`config.mk`:
```
export PLATFORM = asap7
export DESIGN_NAME = mem_access_unit
export DESIGN_NICKNAME = d
export VERILOG_FILES = /design/src/rtl/mem_access_unit.sv
export SDC_FILE = /design/constraint.sdc
export NUM_CORES = 1
export LEC_CHECK = 0
export ABC_AREA = 1
export BUFFER_PORTS_ARGS = -buffer_cell BUFx2_ASAP7_75t_R
export CAP_MARGIN = 25
export CORE_ASPECT_RATIO = 0.9
export CORE_MARGIN = 1
export CORE_UTILIZATION = 53
export CORNER = BC
export DETAILED_ROUTE_END_ITERATION = 8
export GPL_TIMING_DRIVEN = 0
export MAX_ROUTING_LAYER = M5
export PLACE_DENSITY_LB_ADDON = 0.12
export SLEW_MARGIN = 5
export SYNTH_ARGS = -nofsm -noshare
export SYNTH_HDL_FRONTEND = slang
export SYNTH_SLANG_ARGS = --single-unit
```
`constraint.sdc`:
```
# times in ps, capacitances in fF
create_clock -name clk -period 220 [get_ports clk]
set_input_delay 0 -clock clk [delete_from_list [all_inputs] [get_ports clk]]
set_output_delay 0 -clock clk [all_outputs]
set_load 2 [all_outputs]
```
`src/rtl/mem_access_unit.sv`:
```
// rtl/mem_access_unit.sv - shared-bus fetch/load/store access stage with stall and timeout
module mem_access_unit #(
  parameter int ADDR_W  = 16,
  parameter int DATA_W  = 16,
  parameter int TIMEOUT = 255
) (
  input  logic              clk,
  input  logic              reset,
  input  logic              fetch_en,
  input  logic              mem_en,
  input  logic [ADDR_W-1:0] pc,
  input  logic [ADDR_W-1:0] mem_addr,
  input  logic [DATA_W-1:0] mem_wdata,
  input  logic              mem_write,
  output logic              need_wait,
  output logic [DATA_W-1:0] instr,
  output logic [DATA_W-1:0] load_data,
  output logic              bus_err,
  output logic              bus_req,
  output logic              bus_we,
  output logic [ADDR_W-1:0] bus_addr,
  output logic [DATA_W-1:0] bus_wdata,
  input  logic              bus_ack,
  input  logic [DATA_W-1:0] bus_rdata
);

  typedef enum logic [1:0] {IDLE, BUSY, DONE} state_t;

  // Abort fires on the BUSY cycle that would make the no-ack count reach TIMEOUT.
  localparam logic [7:0] LAST_WAIT = 8'(TIMEOUT - 1);

  state_t      state, state_nx;
  logic [7:0]  wait_cnt;
  logic        is_fetch;
  logic        start, ack_hit, time_out;

  always_comb begin
    start    = 1'b0;
    ack_hit  = 1'b0;
    time_out = 1'b0;
    state_nx = state;
    case (state)
      IDLE: begin
        start = fetch_en | mem_en;
        if (start) state_nx = BUSY;
      end
      BUSY: begin
        ack_hit  = bus_ack;
        time_out = !bus_ack && (wait_cnt == LAST_WAIT);
        if (ack_hit || time_out) state_nx = DONE;
      end
      DONE:    state_nx = IDLE;
      default: state_nx = IDLE;
    endcase
  end

  assign need_wait = (fetch_en | mem_en) & (state != DONE);

  always_ff @(posedge clk or posedge reset) begin
    if (reset) state <= IDLE;
    else       state <= state_nx;
  end

  always_ff @(posedge clk or posedge reset) begin
    if (reset) begin
      wait_cnt  <= '0;
      is_fetch  <= 1'b0;
      bus_req   <= 1'b0;
      bus_we    <= 1'b0;
      bus_addr  <= '0;
      bus_wdata <= '0;
      instr     <= '0;
      load_data <= '0;
      bus_err   <= 1'b0;
    end else begin
      if (start) begin
        // fetch_en wins when both enables are raised together
        bus_req   <= 1'b1;
        is_fetch  <= fetch_en;
        bus_addr  <= fetch_en ? pc : mem_addr;
        bus_we    <= fetch_en ? 1'b0 : mem_write;
        bus_wdata <= mem_wdata;
        wait_cnt  <= '0;
      end
      if (ack_hit) begin
        bus_req <= 1'b0;
        if (is_fetch)     instr     <= bus_rdata;
        else if (!bus_we) load_data <= bus_rdata;
      end else if (time_out) begin
        bus_req <= 1'b0;
        bus_err <= 1'b1;
        if (is_fetch)     instr     <= '1;
        else if (!bus_we) load_data <= '1;
      end else if (state == BUSY) begin
        wait_cnt <= wait_cnt + 8'd1;
      end
    end
  end

endmodule

```
==> flow_summary.yaml, run 1 <==
floorplanning:
  start_util: 0.540
  die_h_um: 11.8
  die-area_um2: 153
  coreArea_um2: 106
  placementRows: 36
  ioPinCount: 138
  die_w_um: 12.9
logic_synthesis:
  synth-seq-cells: 78
  netlist_area_um2: 56.9
  syn_inst: 417
  avgSynthCellArea_um2: 0.137
  ys_warn_count: 1
  ys_types: 22
  ys_seq_area_frac: 0.519
worst_setup_path:
  cp_num_buf_inv: 2
  crit_chain: "NAND2x2, NOR2x1, INVx1, AOI21x1, INVx1, NAND2x1, NAND2x1"
  criticalPathCategory: "reg2reg"
  crit_fanout: 6
  crit_path_end_kind: "register"
  worst_setup_path_start_kind: "register"
  critPathRequiredTime_ps: 253
  cpLargestDelayFamily: "simple AND/OR/NAND/NOR gates"
  cp.arrival_ps: 227
  slowest_delay_ps: 55
  crit_slowest_cell: "DFFASRHQNx1"
hold_path:
  hold_class: "in2reg"
finish:
  antenna_cells: 0
  syn_to_final_growth_pct: 52.7
  stdcell_count: 884
  final.fill_count: 449
  nets: 877
  regArea_um2: 29.6
  drive_gt1_frac: 0.454
  multi_input_area_um2: 21.3
timing:
  fin_tns_setup_ps: 0
  final-setup-viol-count: 0
  rsz0062_at_grt: "false"
  fin_skew_ps: 2.98
  hold_viol: 0
  fmax_mhz: 5170
  worst_slew_pin_slew_ps: 71.2
  final-max-slew-violation-count: 0
  fin_crit_sh: 0.880
  fin_ws_ps: 26.5
  post-route-min-period_ps: 194
  relSlewSlack: 0.778
global_routing:
  grt_max_degree: 36
  grt_pass1_wl_um: 2300
  grt_pass1_vias: 5032
  groute.usage.overall: 0.152
  overflow: 0
placement:
  dpl.cell_count: 704
  port_buffers: 136
  dp_slack_ps: 32.9
  hpwl_um: 931
  gp_congestion: 0.571
clocking:
  cts_tree: "built"
  cts_buffers: 9
  cts_max_path_buffers: 2
  cts_setup_buffers: 0
  clk_latency_ps: 47
  clk_pin_slew_ps: 19
  cts.sinks: 78
  cts_root_buffer: "BUFx4"
  cts_max_level: 3
pwr:
  max-vdd-ir-drop_v: 0.0143
  p_leak_nw: 42.5
  p_per_area_nw_per_um2: 32400
  power_mw: 2.81
routing:
  postRouteAntennaNets: 0
  wl_um: 1510
  drcViolationCount: 0
  drt-initial-drc-count: 78
  drt-pass1-iter-count: 4
  vias: 5178
  routedWlPerCell_um: 1.70
  vias_per_cell: 5.86
run_status:
  status: "finished, final reports clean"
flow_run:
  max_cap_viol_count: 0
[layer usage]
metal / vias to the layer above / global-route usage / routed length, um
M5: 0 / 0.0486 / 85
M7: - / - / 0
M6: 0 / - / 0
M2: 2712 / 0.237 / 480
M4: 90 / 0.0339 / 150
M1: 1980 / - / -
M3: 396 / 0.251 / 790
[final cells by class]
type                            instances  share of cell area
Multi-Input combinational cell        222               0.245
Clock buffer                           11              0.0153
Timing Repair Buffer                  302               0.259
Inverter                               99              0.0511
Buffer                                 17              0.0188
Tap cell                               72              0.0241
Tie cell                               78              0.0392
Clock inverter                          5             0.00788
Sequential cell                        78               0.340
[cell families (layout without fill, tap and decap cells)]
group,Yosys count,count (layout),synth area share
compound gates,97,97,0.172
buf+inv,116,434,0.107
flops,78,78,0.519
other cells,1,78,0.000768
simple gates,125,125,0.202
[state kept, by name, summed over array words and instances (netlist names)]
name       flops
instr         16
is_fetch       1
bus_addr      16
bus_req        1
wait_cnt       8
load_data     16
state          2
bus_err        1
bus_wdata     16
bus_we         1
[metrics by stage]
step,util,hold slack [ps],cell area (um^2)
after global placement,0.686,14.8,72.3
after CTS,0.811,-19.8,85.6
after global routing,0.824,-0.239,87.0
final,0.824,0.956,87.0
after floorplan,-,2.92,60.3
after detailed placement,0.692,15.0,73.0
[worst min-delay path, delay by kind of cell]
kind,cells,cell delay [ps]
compound gates,1,12
buf+inv,3,37
simple gates,1,11
[power breakdown]
group	total, mW	switching (mW)	internal [mW]
clock	0.377	0.211	0.166
combinational	1.40	0.734	0.663
sequential	1.04	0.193	0.847
[layout by cell type, fill, tap and decap left out, types with 2 or more instances in the layout]
master,instances
NAND2x1,10
AOI21x1,36
BUFx12f,2
OA21x2,3
AO21x1,52
NAND2x2,4
BUFx2,314
OAI21x1,5
INVx4,2
NOR2x1,47
NAND3x1,2
AND2x2,22
BUFx16f,2
TIEHIx1,78
AND3x1,35
AND4x1,2
INVx5,2
DFFASRHQNx1,78
INVx3,3
NOR3x1,2
INVx1,95
BUFx4,9
[synthesized netlist by cell type (all sizes together)]
cell type / number / area (um^2)
OA21: 3 / 0.306
NAND3: 2 / 0.321
BUF: 17 / 1.63
AND3: 35 / 3.06
NAND2: 14 / 1.46
NOR3: 2 / 0.321
INV: 99 / 4.43
AO21: 52 / 4.55
AOI21: 36 / 4.20
DFFASRHQN: 78 / 29.6
OAI21: 5 / 0.583
AOI22: 1 / 0.146
TIEHI: 1 / 0.0437
AND2: 22 / 1.92
NOR2: 47 / 4.11
OR2: 1 / 0.0875
AND4: 2 / 0.204
[final timing paths]
| check | from | endpoint | slack (ps) | cells past startpoint |
|---|---|---|---|---|
| setup / recovery | state[1] | wait_cnt[1] | 26 | 7 |
| hold / removal | bus_ack | state[1] | 1 | 5 |
| setup reg to reg | state[1] | wait_cnt[1] | 26 | 7 |
| hold reg to reg | instr[13] | instr[13] | 39 | 1 |
| max in group asynchronous | reset | instr[5] | 161 | 8 |
| min in group asynchronous | reset | bus_addr[0] | 14 | 7 |
[repair_timing]
action                                 CTS  global route
gates resized for setup                  0             0
hold buffers                           145            19
endpoints found under the hold margin  112            19
Power figures use the tool's default switching activity.
==> run 2, diff against run 1 <==
--- a/config.mk
+++ b/config.mk
@@ -5,12 +5,11 @@
 export SDC_FILE = /design/constraint.sdc
 export NUM_CORES = 1
 export LEC_CHECK = 0
-export ABC_AREA = 1
 export BUFFER_PORTS_ARGS = -buffer_cell BUFx2_ASAP7_75t_R
 export CAP_MARGIN = 25
 export CORE_ASPECT_RATIO = 0.9
 export CORE_MARGIN = 1
-export CORE_UTILIZATION = 53
+export CORE_UTILIZATION = 55
 export CORNER = BC
 export DETAILED_ROUTE_END_ITERATION = 8
 export GPL_TIMING_DRIVEN = 0
==> constraint.sdc (replaced) <==
# times in ps, capacitances in fF
create_clock -name clk -period 250 [get_ports clk]
set_input_delay 0 -clock clk [delete_from_list [all_inputs] [get_ports clk]]
set_output_delay 0 -clock clk [all_outputs]
set_load 2 [all_outputs]
==> flow_summary.yaml, run 2 <==
floorplanning:
  die-area_um2: 144
  coreArea_um2: 96.2
  placementRows: 34
  die_h_um: 11.5
  start_util: 0.573
  die_w_um: 12.6
  ioPinCount: 138
pwr:
  p_switching_mw: 1.01
  max-vdd-ir-drop_v: 0.0127
  p_sw_frac: 0.393
  p_per_area_nw_per_um2: 28300
  p_seq_frac: 0.370
  p_leak_nw: 47.1
  p_clk_frac: 0.120
  power.share.combinational: 0.510
  p_int_mw: 1.57
worst_setup_path:
  cp.arrival_ps: 288
  regToRegStartpoint: "wait_cnt[3]"
  r2r-end: "instr[12]"
  crit_path_end_kind: "register"
  crit_fanout: 10
  cp-startpoint: "wait_cnt[3]"
  worst_setup_path_start_kind: "register"
  criticalPathCategory: "reg2reg"
  rrSetupSlack_ps: -2
  ff2ff_path_depth: 7
  critPathRequiredTime_ps: 286
timing:
  hold_viol: 0
  timing.hold.ws_ps: 1.34
  worst_slew_pin_slew_ps: 49.0
  post-route-min-period_ps: 252
  final-setup-viol-count: 10
  fmax_mhz: 3970
  final-max-slew-violation-count: 0
  fin_tns_setup_ps: -7.66
  fin_crit_sh: 1.01
  relSlewSlack: 0.847
  fin_ws_ps: -1.92
  fin_skew_ps: 5.23
flow_run:
  max_cap_viol_count: 0
logic_synthesis:
  syn_inst: 384
  synth-main-ff-cell: "DFFASRHQNx1"
  avgSynthCellArea_um2: 0.144
  netlist.area_leader.share: 0.536
  synthArstFlopShare: 1.00
  post-synth-top-count-cell: "INVx1"
  netlist_area_um2: 55.1
  synthTopCellsByArea: "DFFASRHQNx1 54%, AOI21x1 11%, INVx1 7.4%, NOR2x1 5.6%, OA211x2 4.0%"
  ys_types: 24
  synth-seq-cells: 78
  ys_seq_area_frac: 0.536
  ys_warn_count: 1
  netlist.top_cell.by_area: "DFFASRHQNx1"
  synthTopCellsByCount: "93 x INVx1, 78 x DFFASRHQNx1, 51 x AOI21x1, 35 x NOR2x1"
clocking:
  clk_latency_ps: 50
  cts_root_buffer: "BUFx2"
  clk_pin_slew_ps: 32
  cts_max_path_buffers: 2
  cts_max_level: 3
  cts_buffers: 9
  cts_tree: "built"
  cts.sinks: 78
  cts_resized: 0
routing:
  wl_um: 2040
  drcViolationCount: 0
  postRouteAntennaNets: 0
  drt-pass1-iter-count: 4
  drt-initial-drc-count: 127
  vias_per_cell: 6.50
  vias: 6099
  routedWlPerCell_um: 2.17
finish:
  final_common_cell: "BUFx2"
  nets: 935
  antenna_cells: 0
  stdcell_count: 938
  drive_gt1_frac: 0.561
  final_area_um2: 91.3
  final_cell_mix: "414 x BUFx2, 92 x INVx1, 78 x DFFASRHQNx1, 78 x TIEHIx1, 51 x AOI21x1"
  fin_util: 0.950
  syn_to_final_growth_pct: 65.6
run_status:
  status: "finished with violations"
  violations: "negative setup slack"
placement:
  place_area_um2: 71.1
  gp_congestion: 0.552
  dpl.cell_count: 668
  port_buffers: 137
  hpwl_um: 868
global_routing:
  overflow: 0
  grt_max_degree: 39
  groute.usage.overall: 0.159
  grt_pass1_wl_um: 2320
  grt_pass1_vias: 4950
hold_path:
  holdPathStages: 6
  hold_start: "bus_rdata[2]"
  min_to: "instr[2]"
  hold_class: "in2reg"
[run 2: final cells by class]
class / count / area (um^2)
plain buffers: 18 / 1.47
clock buffers: 13 / 1.37
clock inverters: 3 / 0.277
fillers: 206 / 4.84
inverters: 93 / 4.08
multi-input cells: 194 / 20.0
flip-flops and latches: 78 / 29.6
well taps: 68 / 1.98
tie cells: 78 / 3.41
repair buffers: 393 / 29.2
[run 2: repair_timing]
action / CTS / global route
setup endpoints to repair: 0 / 15
hold buffers: 139 / 113
hold endpoints to repair: 121 / 28
setup buffers: 0 / 2
[run 2: power by group through the flow]
stage	combinational (mW)	sequential (mW)	clock, mW
floorplan	0.674	0.933	0
global placement	0.970	0.948	0
detailed placement	0.985	0.947	0
CTS	1.11	0.932	0.303
global route	1.35	0.960	0.319
finish	1.32	0.954	0.311
[run 2: routing by layer]
metal / global-route usage / vias up / routed length, um
M7: - / - / 0
M5: 0.0424 / 0 / 142
M6: - / 0 / 0
M2: 0.242 / 3148 / 553
M1: - / 2078 / -
M4: 0.0354 / 150 / 232
M3: 0.275 / 723 / 1110
[run 2: kinds of logic (layout without fill, tap and decap cells)]
logic type,count (synthesis),after routing,share of synthesized area
buffers and inverters,111,520,0.100
AND/OR/NAND/NOR,93,93,0.150
XOR/XNOR,1,1,0.00291
other,1,78,0.000793
AO/OA/AOI/OAI,100,100,0.210
flip-flops,78,78,0.536
[run 2: how the worst max path moves through the flow]
stage,cells after the start,to
detailed placement,6,load_data[5]
global route,7,load_data[3]
finish,7,instr[12]
CTS,7,load_data[5]
floorplan,6,instr[10]
global placement,6,load_data[4]
[run 2: per-stage QoR]
step / total power [mW] / setup slack [ps]
after floorplan: 1.61 / 36.7
after global placement: 1.92 / 26.4
after detailed placement: 1.93 / 24.2
after CTS: 2.34 / 6.64
after global routing: 2.63 / -2.37
final: 2.58 / -1.92
[run 2: worst max-delay path: stages, from the launching register on]
cell and delay (ps):
DFFASRHQNx1 60, OR4x1 39, OR5x1 35, BUFx3 21
AO211x2 30, BUFx6f 23, AOI21x1 11, BUFx2 15
==> run 3, diff against run 2 <==
--- a/config.mk
+++ b/config.mk
@@ -15,6 +15,7 @@
 export GPL_TIMING_DRIVEN = 0
 export MAX_ROUTING_LAYER = M5
 export PLACE_DENSITY_LB_ADDON = 0.12
+export RECOVER_POWER = 100
 export SLEW_MARGIN = 5
 export SYNTH_ARGS = -nofsm -noshare
 export SYNTH_HDL_FRONTEND = slang
==> flow_summary.yaml, run 3 (synthesized netlist as in run 2, its figures left out) <==
routing:
  postRouteAntennaNets: 0
  drt-initial-drc-count: 118
  vias: 6078
  routedWlPerCell_um: 2.18
  wl_um: 2040
  drcViolationCount: 0
  drt-pass1-iter-count: 4
  vias_per_cell: 6.48
floorplanning:
  placementRows: 34
  die-area_um2: 144
  start_util: 0.573
  ioPinCount: 138
  die_h_um: 11.5
  die_w_um: 12.6
  coreArea_um2: 96.2
placement:
  place_area_um2: 71.1
  port_buffers: 137
  hpwl_um: 868
  dpl.cell_count: 668
  gp_congestion: 0.552
  dp_slack_ps: 24.2
finish:
  final_cell_mix: "416 x BUFx2, 93 x INVx1, 78 x DFFASRHQNx1, 78 x TIEHIx1, 51 x AOI21x1"
  final_area_um2: 90.8
  regArea_um2: 29.6
  multi_input_area_um2: 20.0
  stdcell_count: 938
  fin_util: 0.944
  final_common_cell: "BUFx2"
  syn_to_final_growth_pct: 64.7
  drive_gt1_frac: 0.560
  nets: 935
  antenna_cells: 0
  final.fill_count: 213
global_routing:
  groute.usage.overall: 0.159
  grtUsagem3: 0.275
  grt_max_degree: 39
  use_m4: 0.0354
  busiest_layer: "M3"
  grt_pass1_vias: 4950
  overflow: 0
  grt_pass1_wl_um: 2320
  grt_use_m2: 0.242
worst_setup_path:
  crit_fanout: 10
  crit_path_end_kind: "register"
  slowest_delay_ps: 59
  cp.arrival_ps: 288
  crit_slowest_cell: "DFFASRHQNx1"
  crit_chain: "OR4x1, OR5x1, BUFx3, AO211x2, BUFx6f, AOI21x1, BUFx2"
  worst_setup_path_start_kind: "register"
  criticalPathCategory: "reg2reg"
  critPathRequiredTime_ps: 288
clocking:
  cts_tree: "built"
  cts_root_buffer: "BUFx2"
  clk_latency_ps: 50
  clk_pin_slew_ps: 32
  cts_max_level: 3
  cts.sinks: 78
  cts_buffers: 9
  cts_max_path_buffers: 2
timing:
  fin_tns_setup_ps: -1.02
  hold_viol: 0
  post-route-min-period_ps: 251
  fin_ws_ps: -0.610
  fin_crit_sh: 1.00
  fmax_mhz: 3990
  timing.hold.ws_ps: 2.28
  final-max-slew-violation-count: 0
  relSlewSlack: 0.607
  final-setup-viol-count: 2
  worst_slew_pin_slew_ps: 126
  fin_skew_ps: 5.34
pwr:
  power_mw: 2.58
  p_leak_nw: 46.5
  max-vdd-ir-drop_v: 0.0126
  p_per_area_nw_per_um2: 28400
run_status:
  status: "finished with violations"
  violations: "negative setup slack"
flow_run:
  max_cap_viol_count: 0
hold_path:
  hold_class: "in2reg"
-- run 3: cell types whose count changed in the layout (fill, tap and decap cells not counted) --
cell	change
BUFx16f	-2
BUFx2	+2
INVx1	+1
INVx2	-1
-- run 3: cell type report --
type                       instances  area share
sequential                        78       0.326
timing repair buffer             393       0.316
multi-input combinational        194       0.220
inverter                          93      0.0448
tie                               78      0.0376
tap                               68      0.0218
buffer                            18      0.0162
clock buffer                      13      0.0151
clock inverter                     3     0.00305
-- run 3: final timing paths --
path	startpoint	end	slack (ps)	cells after the start
max	wait_cnt[3]	load_data[3]	-0.6	7
min	bus_rdata[2]	instr[2]	2	6
max reg2reg	wait_cnt[3]	load_data[3]	-0.6	7
min reg2reg	instr[0]	instr[0]	40	1
max in group asynchronous	reset	bus_wdata[9]	112	8
min in group asynchronous	reset	load_data[0]	16	7
-- run 3: what timing repair did --
item,CTS,global route
hold endpoints to repair,121,28
setup buffers,0,2
gates resized for setup,0,0
endpoints found under the setup margin,0,15
hold buffers,139,113
-- run 3: routing by layer --
metal | vias up | part of all wire | routed length, um
M1 | 2078 | - | -
M2 | 3137 | 0.26 | 540
M3 | 720 | 0.54 | 1110
M4 | 143 | 0.12 | 246
M5 | 0 | 0.070 | 142
M6 | 0 | 0 | 0
M7 | - | 0 | 0
-- run 3: where the power goes --
group | total, mW | leakage (nW) | internal, mW | switching, mW
clock network | 0.311 | 1.26 | 0.134 | 0.177
logic | 1.31 | 35.8 | 0.653 | 0.660
registers | 0.955 | 9.41 | 0.777 | 0.177
-- run 3: critical path, delay by kind of cell (launching register included) --
kind | cells | cell delay, ps
flops | 1 | 59
compound gates | 2 | 41
buf+inv | 3 | 59
simple gates | 2 | 74
